## config.mk

```make
export PLATFORM = ihp-sg13g2
export DESIGN_NAME = axi_mem_slave
export DESIGN_NICKNAME = d
export VERILOG_FILES = /design/src/rtl/axi_mem_slave_pkg.sv /design/src/rtl/axi_mem_array.sv /design/src/rtl/axi_mem_slave.sv
export SDC_FILE = /design/constraint.sdc
export NUM_CORES = 2
export LEC_CHECK = 0
export BUFFER_PORTS_ARGS = -buffer_cell sg13g2_buf_2
export CORE_MARGIN = 20
export CORE_UTILIZATION = 40
export DETAILED_ROUTE_END_ITERATION = 10
export SLEW_MARGIN = 10
export SYNTH_ARGS = -nofsm -noshare
export SYNTH_HDL_FRONTEND = slang
export SYNTH_SLANG_ARGS = --single-unit
```

## constraint.sdc

```tcl
create_clock -name i_clk -period 2.7 [get_ports i_clk]
set_input_delay 0.54 -clock i_clk [delete_from_list [all_inputs] [get_ports i_clk]]
set_output_delay 0.54 -clock i_clk [all_outputs]
set_load 0.03 [all_outputs]
```

## src/rtl/axi_mem_slave_pkg.sv

```systemverilog
// Shared definitions for the memory-backed bus slave: channel field slices,
// response codes, FSM state encodings and small packing helpers.
package axi_mem_slave_pkg;

  // AR channel: {addr[7:0], len[3:0], id[3:0]}
  localparam int unsigned AR_W        = 16;
  localparam int unsigned AR_ADDR_MSB = 15;
  localparam int unsigned AR_ADDR_LSB = 8;
  localparam int unsigned AR_LEN_MSB  = 7;
  localparam int unsigned AR_LEN_LSB  = 4;
  localparam int unsigned AR_ID_MSB   = 3;
  localparam int unsigned AR_ID_LSB   = 0;

  // AW channel: {addr[7:0], id[3:0]}
  localparam int unsigned AW_W        = 12;
  localparam int unsigned AW_ADDR_MSB = 11;
  localparam int unsigned AW_ADDR_LSB = 4;
  localparam int unsigned AW_ID_MSB   = 3;
  localparam int unsigned AW_ID_LSB   = 0;

  // R beat is {data[7:0], resp}; BRESP is {id[3:0], resp}
  localparam int unsigned R_W     = 9;
  localparam int unsigned BRESP_W = 5;

  localparam logic RESP_OKAY   = 1'b0;
  localparam logic RESP_SLVERR = 1'b1;

  typedef enum logic {
    StRIdle,
    StRData
  } r_state_e;

  typedef enum logic [1:0] {
    StWIdle,
    StWData,
    StWWait,
    StWResp
  } w_state_e;

  // Reduce a 9-bit address sum to a byte index modulo the array depth.
  function automatic logic [7:0] wrap_idx(input logic [8:0] sum, input int unsigned depth);
    return 8'(32'(sum) % depth);
  endfunction

  function automatic logic [R_W-1:0] pack_r(input logic [7:0] data, input logic resp);
    return {data, resp};
  endfunction

  function automatic logic [BRESP_W-1:0] pack_b(input logic [3:0] id, input logic resp);
    return {id, resp};
  endfunction

endpackage

```

## src/rtl/axi_mem_array.sv

```systemverilog
// Byte-wide storage: one synchronous write port, one asynchronous read port.
// Contents are not reset.
module axi_mem_array #(
  parameter int unsigned DEPTH = 256,
  parameter int unsigned AIDX  = (DEPTH > 1) ? $clog2(DEPTH) : 1
) (
  input  logic            i_clk,
  input  logic            i_we,
  input  logic [AIDX-1:0] i_waddr,
  input  logic [7:0]      i_wdata,
  input  logic [AIDX-1:0] i_raddr,
  output logic [7:0]      o_rdata
);

  logic [7:0] r_mem [DEPTH];

  // Write port: the new byte is visible to the read port from the next cycle.
  always_ff @(posedge i_clk) begin
    if (i_we) begin
      r_mem[i_waddr] <= i_wdata;
    end
  end

  assign o_rdata = r_mem[i_raddr];

endmodule

```

## src/rtl/axi_mem_slave.sv

```systemverilog
// Memory-backed slave terminating the AR/R read path and the AW/W/B write path.
// The read and write FSMs are independent and share only the byte array.
module axi_mem_slave
  import axi_mem_slave_pkg::*;
#(
  parameter int unsigned DEPTH       = 256,
  parameter int unsigned MAX_BEATS   = 16,
  parameter int unsigned ERR_ON_WRAP = 0,
  parameter int unsigned B_DELAY     = 0
) (
  input  logic               i_clk,
  input  logic               i_rst,
  // read address / data
  input  logic               i_arvalid,
  input  logic [AR_W-1:0]    i_ar,
  output logic               o_arready,
  output logic               o_rvalid,
  output logic [R_W-1:0]     o_r,
  output logic               o_rlast,
  input  logic               i_rready,
  // write address / data / response
  input  logic               i_awvalid,
  input  logic [AW_W-1:0]    i_aw,
  output logic               o_awready,
  input  logic               i_wvalid,
  input  logic [7:0]         i_wdata,
  input  logic               i_wlast,
  output logic               o_wready,
  output logic               o_bvalid,
  output logic [BRESP_W-1:0] o_bresp,
  input  logic               i_bready
);

  // Addresses are 8 bits wide, so DEPTH is at most 256.
  localparam int unsigned AIDX      = (DEPTH > 1) ? $clog2(DEPTH) : 1;
  localparam int unsigned BW        = $clog2(MAX_BEATS + 1);
  localparam logic [BW-1:0] MAX_B   = BW'(MAX_BEATS);
  localparam logic [8:0] LAST_ADDR  = 9'(DEPTH - 1);
  localparam logic [3:0] DLY_LAST   = 4'((B_DELAY > 0) ? B_DELAY - 1 : 0);

  // ---------------------------------------------------------------------------
  // Read path
  // ---------------------------------------------------------------------------
  r_state_e    r_rstate, w_rstate_d;
  logic [7:0]  r_raddr;
  logic [3:0]  r_rlen;
  logic [3:0]  r_rid;
  logic [3:0]  r_rbeat;
  logic        w_ar_hs;
  logic        w_r_hs;
  logic [8:0]  w_rsum;
  logic        w_rwrap;
  logic [7:0]  w_rdata;
  logic [AIDX-1:0] w_ridx;

  assign w_rsum  = {1'b0, r_raddr} + {5'b0, r_rbeat};
  assign w_rwrap = (ERR_ON_WRAP != 0) && (w_rsum > LAST_ADDR);
  assign w_ridx  = AIDX'(wrap_idx(w_rsum, DEPTH));
  assign w_ar_hs = i_arvalid & o_arready;
  assign w_r_hs  = o_rvalid & i_rready;

  // ARID is latched but R carries no id field.
  logic w_unused_rid;
  assign w_unused_rid = ^r_rid;

  // Read next-state and channel outputs; R follows the array combinationally.
  always_comb begin
    w_rstate_d = r_rstate;
    o_arready  = 1'b0;
    o_rvalid   = 1'b0;
    o_rlast    = 1'b0;
    o_r        = '0;
    unique case (r_rstate)
      StRIdle: begin
        o_arready = 1'b1;
        if (i_arvalid) begin
          w_rstate_d = StRData;
        end
      end
      StRData: begin
        o_rvalid = 1'b1;
        o_rlast  = (r_rbeat == r_rlen);
        o_r      = w_rwrap ? pack_r(8'h00, RESP_SLVERR) : pack_r(w_rdata, RESP_OKAY);
        if (i_rready && o_rlast) begin
          w_rstate_d = StRIdle;
        end
      end
      default: w_rstate_d = StRIdle;
    endcase
  end

  // Read state, latched request and beat counter.
  always_ff @(posedge i_clk) begin
    if (i_rst) begin
      r_rstate <= StRIdle;
      r_raddr  <= '0;
      r_rlen   <= '0;
      r_rid    <= '0;
      r_rbeat  <= '0;
    end else begin
      r_rstate <= w_rstate_d;
      if (w_ar_hs) begin
        r_raddr <= i_ar[AR_ADDR_MSB:AR_ADDR_LSB];
        r_rlen  <= i_ar[AR_LEN_MSB:AR_LEN_LSB];
        r_rid   <= i_ar[AR_ID_MSB:AR_ID_LSB];
        r_rbeat <= '0;
      end else if (w_r_hs) begin
        r_rbeat <= r_rbeat + 4'd1;
      end
    end
  end

  // ---------------------------------------------------------------------------
  // Write path
  // ---------------------------------------------------------------------------
  w_state_e    r_wstate, w_wstate_d;
  logic [7:0]  r_waddr;
  logic [3:0]  r_wid;
  logic [BW-1:0] r_wbeat;
  logic        r_werr;
  logic [3:0]  r_wdly;
  logic        w_aw_hs;
  logic        w_w_hs;
  logic        w_we;
  logic [8:0]  w_wsum;
  logic [AIDX-1:0] w_widx;

  assign w_wsum  = {1'b0, r_waddr} + 9'(r_wbeat);
  assign w_widx  = AIDX'(wrap_idx(w_wsum, DEPTH));
  assign w_aw_hs = i_awvalid & o_awready;
  assign w_w_hs  = i_wvalid & o_wready;
  // Beats past MAX_BEATS are accepted on the bus but never reach the array.
  assign w_we    = w_w_hs & (r_wbeat < MAX_B);

  // Write next-state and channel outputs.
  always_comb begin
    w_wstate_d = r_wstate;
    o_awready  = 1'b0;
    o_wready   = 1'b0;
    o_bvalid   = 1'b0;
    o_bresp    = '0;
    unique case (r_wstate)
      StWIdle: begin
        o_awready = 1'b1;
        if (i_awvalid) begin
          w_wstate_d = StWData;
        end
      end
      StWData: begin
        o_wready = 1'b1;
        if (i_wvalid && i_wlast) begin
          w_wstate_d = (B_DELAY > 0) ? StWWait : StWResp;
        end
      end
      StWWait: begin
        if (r_wdly == DLY_LAST) begin
          w_wstate_d = StWResp;
        end
      end
      StWResp: begin
        o_bvalid = 1'b1;
        o_bresp  = pack_b(r_wid, r_werr);
        if (i_bready) begin
          w_wstate_d = StWIdle;
        end
      end
      default: w_wstate_d = StWIdle;
    endcase
  end

  // Write state, latched request, saturating beat counter, error and delay count.
  always_ff @(posedge i_clk) begin
    if (i_rst) begin
      r_wstate <= StWIdle;
      r_waddr  <= '0;
      r_wid    <= '0;
      r_wbeat  <= '0;
      r_werr   <= RESP_OKAY;
      r_wdly   <= '0;
    end else begin
      r_wstate <= w_wstate_d;
      if (w_aw_hs) begin
        r_waddr <= i_aw[AW_ADDR_MSB:AW_ADDR_LSB];
        r_wid   <= i_aw[AW_ID_MSB:AW_ID_LSB];
        r_wbeat <= '0;
        r_werr  <= RESP_OKAY;
      end
      if (w_w_hs) begin
        if (r_wbeat < MAX_B) begin
          r_wbeat <= r_wbeat + BW'(1);
        end else begin
          r_werr <= RESP_SLVERR;
        end
      end
      if (w_w_hs && i_wlast) begin
        r_wdly <= '0;
      end else if (r_wstate == StWWait) begin
        r_wdly <= r_wdly + 4'd1;
      end
    end
  end

  // ---------------------------------------------------------------------------
  // Storage
  // ---------------------------------------------------------------------------
  axi_mem_array #(
    .DEPTH (DEPTH),
    .AIDX  (AIDX)
  ) u_mem (
    .i_clk   (i_clk),
    .i_we    (w_we),
    .i_waddr (w_widx),
    .i_wdata (i_wdata),
    .i_raddr (w_ridx),
    .o_rdata (w_rdata)
  );

endmodule

```

# Word-level counts from Yosys, hierarchy flattened
# Memories as Yosys holds them, arrays and structs flattened.
# Cells that the tools add are included.
# word_totals
ff_bits	41
latchBits	0
ram_bits	2048
rom_bits	0
in_bits	44
output_inout_bits	20
n_memories	1
# classes
n_addsub	5
multipliers	0
n_div	0
magnitude_cmp	1
n_eq_ne	8
n_shift	0
n_mux	24
bitwise	6
n_reduce_logical	8
# mem_list
name	words	word_bits	read_ports	rd_ports_with_merged_regs	wr	line	text
u_mem.r_mem	256	8	1	0	1	axi_mem_array.sv:15	logic [7:0] r_mem [DEPTH];
# ops
cell	n
$mux 5	4
$mux 1	13
$mux 9	1
$add 4x1->4 const B	2
$add 8x4->8	1
$add 8x5->8	1
$mux 2	4
$ne 2x2->1 const B	4
$pmux 2 s4	1
$add 5x1->5 const B	1
$and 1x1->1	5
$lt 5x5->1 const B	1
$eq 2x2->1 const B	2
$eq 4x4->1	1
$logic_not 4->1	1
$reduce_and 4->1	1
$reduce_or 2->1	2
$logic_and 1x1->1	3
$eq 2x1->1 const B	1
$logic_not 2->1	1
$pmux 1 s2	1
$not 1->1	1

# Longest topological paths before layout
# depth
ltp_word	6
ltp_mapped	16
ltp_nobuf	9

# Modules after synthesis
# A second synthesis with hierarchy kept.
# hier_totals
cells_unflattened	6587
hier_area_um2	182891.5
# by_module_without_submodules
module	instances	cells_per_inst	area_per_inst_um2	seq_area_each_um2
axi_mem_array	1	6308	178649.6	100329.1
axi_mem_slave	1	279	4241.9	2008.5

# Least setup slack after synthesis
# OpenSTA, ideal clock, no wires.
# synth_path
path_type	register -> output
start	reg r_rbeat[0]
end	out o_r[2]
arrival_ps	1790
required_time_ps	2160
setup_slack_ps	370
stages_incl_launch_ff	12
path_buffers	5
cell_sequence	dfrbpq_1 -> buf_8 -> xor2_1 -> buf_2 -> buf_4 -> buf_2 -> buf_4 -> mux4_1 -> mux4_1 -> mux2_1 -> o21ai_1 -> o21ai_1
# synth_via
elab_chain_cells	3
# synth_rtl
item	line	text
from (decl)	axi_mem_slave.sv:48	logic [3:0] r_rbeat;
from (signal assigned)	axi_mem_slave.sv:108	r_rbeat <= r_rbeat + 4'd1;
$add 8x4->8	axi_mem_slave.sv:56	assign w_rsum = {1'b0, r_raddr} + {5'b0, r_rbeat};
$mem_v2 256x8	--	
$mux 9	axi_mem_slave.sv:73	unique case (r_rstate)
to (decl)	axi_mem_slave.sv:18	output logic [R_W-1:0] o_r,
# Every way passes these cells.

# Final worst setup path
# layout_path
start	reg r_raddr[0]
end	out o_r[6]
# layout_via
elab_chain_cells	3
# layout_rtl
item	line	text
from (decl)	axi_mem_slave.sv:45	logic [7:0] r_raddr;
from (signal assigned)	axi_mem_slave.sv:103	r_raddr <= i_ar[AR_ADDR_MSB:AR_ADDR_LSB];
$add 8x4->8	axi_mem_slave.sv:56	
$mem_v2 256x8	--	
$mux 9	axi_mem_slave.sv:73	
# Every way passes these cells.

==> flow_metrics.py <==
metrics = {
    "run_status": {
        "status": "complete, but fails checks",
        "violations": "fanout limit, setup timing",
    },
    "power_and_ir_drop": {
        "peakVddDrop_mv": 5.919,
        "power.density_nw_per_um2": 355.5,
        "p_leak_nw": 15930,
    },
    "sta": {
        "rsz0062_at_grt": "true",
        "fmax_ghz": 0.2801,
        "period_share_pct": 132.2,
        "drv_fanout": 1,
        "timing.hold.ws_ns": 0.2394,
        "slew_viol_final": 0,
        "fin_crit_ns": 3.571,
        "slew_headroom_pct": 68.48,
        "worstMarginPinSlew_ns": 0.7903,
        "worst_slack_ns": -0.8707,
        "finClkSkew_ns": 0.01816,
        "finalHoldViolations": 0,
        "finalSetupViolCount": 8,
    },
    "global_routing": {
        "grt_overflow": 0,
        "grt_pass1_wl_um": 531300,
        "grt_usage_pct": 9.162,
        "grt_pass1_vias": 63090,
        "antenna_found_initial": 4,
        "grt_max_degree": 17,
    },
    "synth": {
        "synth_area_leaders": "dfrbpq_1 57%, mux2_1 21%, mux4_1 14%, buf_4 2.3%, buf_1 1.2%",
        "ys_ff_latch": 2089,
        "ys.flop_type": "dfrbpq_1",
        "ys_seq_area_share_pct": 56.75,
        "synthesis.area_um2": 180300,
        "synth.largest_area_cell": "dfrbpq_1",
        "synth_cell_types": 36,
        "synth_cells": 6335,
        "syn_area_per_cell_um2": 28.47,
        "yosys_warnings": 1,
        "synth_top_area_share_pct": 56.75,
    },
    "floorplanning": {
        "ios": 64,
        "taps": 0,
        "core_um2": 446400,
        "design.die.area_um2": 506100,
        "die_h_um": 711.4,
        "num_rows": 176,
        "die_x_um": 711.4,
        "start_util_pct": 40.39,
    },
    "clock_network": {
        "clk-insertion-delay-late_ns": 0.47,
        "clk_path_buf_depth": 4,
        "cts.clk_slew.worst_paths_ns": 0.02,
        "clock_sinks": 2089,
        "clock-root-buffer": "buf_16",
        "cts_tree": "built",
        "htreeDepth": 6,
        "cts_hold_buf": 0,
        "cts_made_buffers": 343,
    },
    "flow_run": {
        "maxCapViolCount": 0,
    },
    "place": {
        "gp_congestion": 0.4650,
        "dp_hpwl_um": 276700,
        "io_buffers": 58,
    },
    "final_layout": {
        "final_cell_mix": "2,089 x tiehi, 2,086 x dfrbpq_1, 2,059 x mux2_1",
        "layout_commonest_cell": "tiehi",
        "final_core_util_pct": 48.85,
        "n_fill_cell": 23300,
        "area_growth_syn_to_layout_pct": 20.92,
        "drive_above_1_share_pct": 12.05,
        "layout.nets": 9324,
        "antennaDiodeCount": 0,
    },
    "drt": {
        "metal2_length_um": 192500,
        "top_layer": "Metal5",
        "routed-wl-metal3_um": 166700,
        "ant_nets": 0,
        "drt-wirelength-per-cell_um": 39.55,
        "metal4_length_um": 7782,
        "via_per_inst": 6.161,
        "routed_wl_um": 367700,
        "vias": 57280,
        "first_iter_violations": 2647,
        "drt_pass1_iterations": 5,
        "drc": 0,
    },
    "critical_path": {
        "crit_top_cell": "buf_8",
        "worstPathRequired_ns": 2.16,
        "worstPathArrival_ns": 3.03,
        "cpMaxStageDelayCell": "nor4_2",
        "cp_max_fo": 7,
        "worstSetupStartpointType": "flop",
        "crit_type": "reg -> out",
        "endpoint_kind": "primary output",
        "path_cells": "buf_8, xor2_1, buf_8, buf_16, buf_4, buf_8, buf_16, buf_2, mux4_1, mux4_1, nor2_2, or3_1, nor4_2, buf_4, a21o_2, buf_8",
        "crit_path_max_incr_delay_ns": 0.48,
    },
    "worst_hold_path": {
        "min_path_type": "in -> reg",
    },
}
[what timing repair did]
action                     4_1_cts  5_1_grt
gates resized for setup         91       29
setup buffers                   31        8
setup endpoints to repair        8       91
pin swaps                       26       20
[Yosys cell counts (2+ instances only)]
cell type / n
nor2_2: 16
nand2_1: 140
a21oi_1: 41
nor2_1: 127
nand3_1: 133
mux2_1: 2059
nand3b_1: 2
buf_2: 142
buf_16: 6
a22oi_1: 6
or2_1: 18
nor3_1: 29
a221oi_1: 4
and3_1: 5
nand2_2: 18
nor2b_1: 9
dfrbpq_1: 2089
a21o_1: 9
o21ai_1: 48
and2_1: 21
xor2_1: 20
inv_1: 10
buf_8: 70
buf_1: 295
or3_1: 23
nand4_1: 6
nor3_2: 2
xnor2_1: 15
mux4_1: 640
nor4_1: 22
buf_4: 282
nand2b_1: 24
[routing by layer]
metal | track usage [%] | vias to the layer above
Metal5 | 0.05502 | -
Metal2 | 21.62 | 26960
Metal1 | - | 29450
Metal3 | 15.30 | 852
Metal4 | 0.2156 | 17
[kinds of logic (layout without fill, tap and decap cells)]
| kind of cell | count (synthesis) | count (layout) | synth area share (%) |
|---|---|---|---|
| AO/OA/AOI/OAI | 108 | 108 | 0.5794 |
| XOR/XNOR | 35 | 35 | 0.2817 |
| buffers and inverters | 805 | 1680 | 5.268 |
| flip-flops | 2089 | 2089 | 56.75 |
| multiplexers | 2700 | 2700 | 34.25 |
| other | 2 | 2090 | 0.008049 |
| AND/OR/NAND/NOR | 596 | 596 | 2.863 |
[critical path: cells and delay by family, from the launching register on]
kind	cells	cell delay (ns)
flops	1	0.19
mux	2	0.46
compound gates	1	0.12
buf+inv	9	0.91
simple gates	3	0.77
xor+xnor	1	0.11
[flip-flops by register name, indices dropped and copies added, names as in the netlist]
register	cells
r_rlen	4
r_wstate	2
u_mem.r_mem	2048
r_rstate	1
r_waddr	8
r_wdly	4
r_wid	4
r_raddr	8
r_werr	1
r_rbeat	4
r_wbeat	5
[final cells by class]
type	count	area, µm²	share of cell area, %
sequential	2089	102300	46.93
multi-input combinational	3439	68630	31.47
clock buffer	362	16420	7.530
timing repair buffer	1307	15440	7.082
tie	2090	15170	6.956
inverter	10	54.43	0.02496
clock inverter	1	5.443	0.002496
[power by group]
group	total, mW	switching, mW	internal [mW]
sequential	42.9	0.203	42.7
clock	29.3	9.73	19.5
combinational	5.35	2.31	3.04
total	77.5	12.2	65.3
[metrics by stage]
step	instance area, µm²	total power [mW]	TNS (ns)	cells	setup WS [ns]
final	218100	77.52	-5.591	9298	-0.8707
after global routing	218100	79.14	-8.306	9298	-1.120
after CTS	217800	77.58	-7.215	9290	-0.9745
after detailed placement	200200	48.39	-6.208	8897	-1.067
after global placement	200200	48.34	-6.408	8896	-1.095
after floorplan	195500	46.79	0	8423	0.3702
[worst paths after layout]
| kind | from | end | slack, ns | cells past startpoint |
|---|---|---|---|---|
| min | i_rst | r_wid[0] | 0.24 | 2 |
| min reg2reg | r_wid[0] | r_wid[0] | 0.30 | 2 |
| max | r_raddr[0] | o_r[6] | -0.87 | 16 |
| max reg2reg | r_wbeat[0] | u_mem.r_mem[151][6] | 0.18 | 10 |
Power figures use the tool's default switching activity.
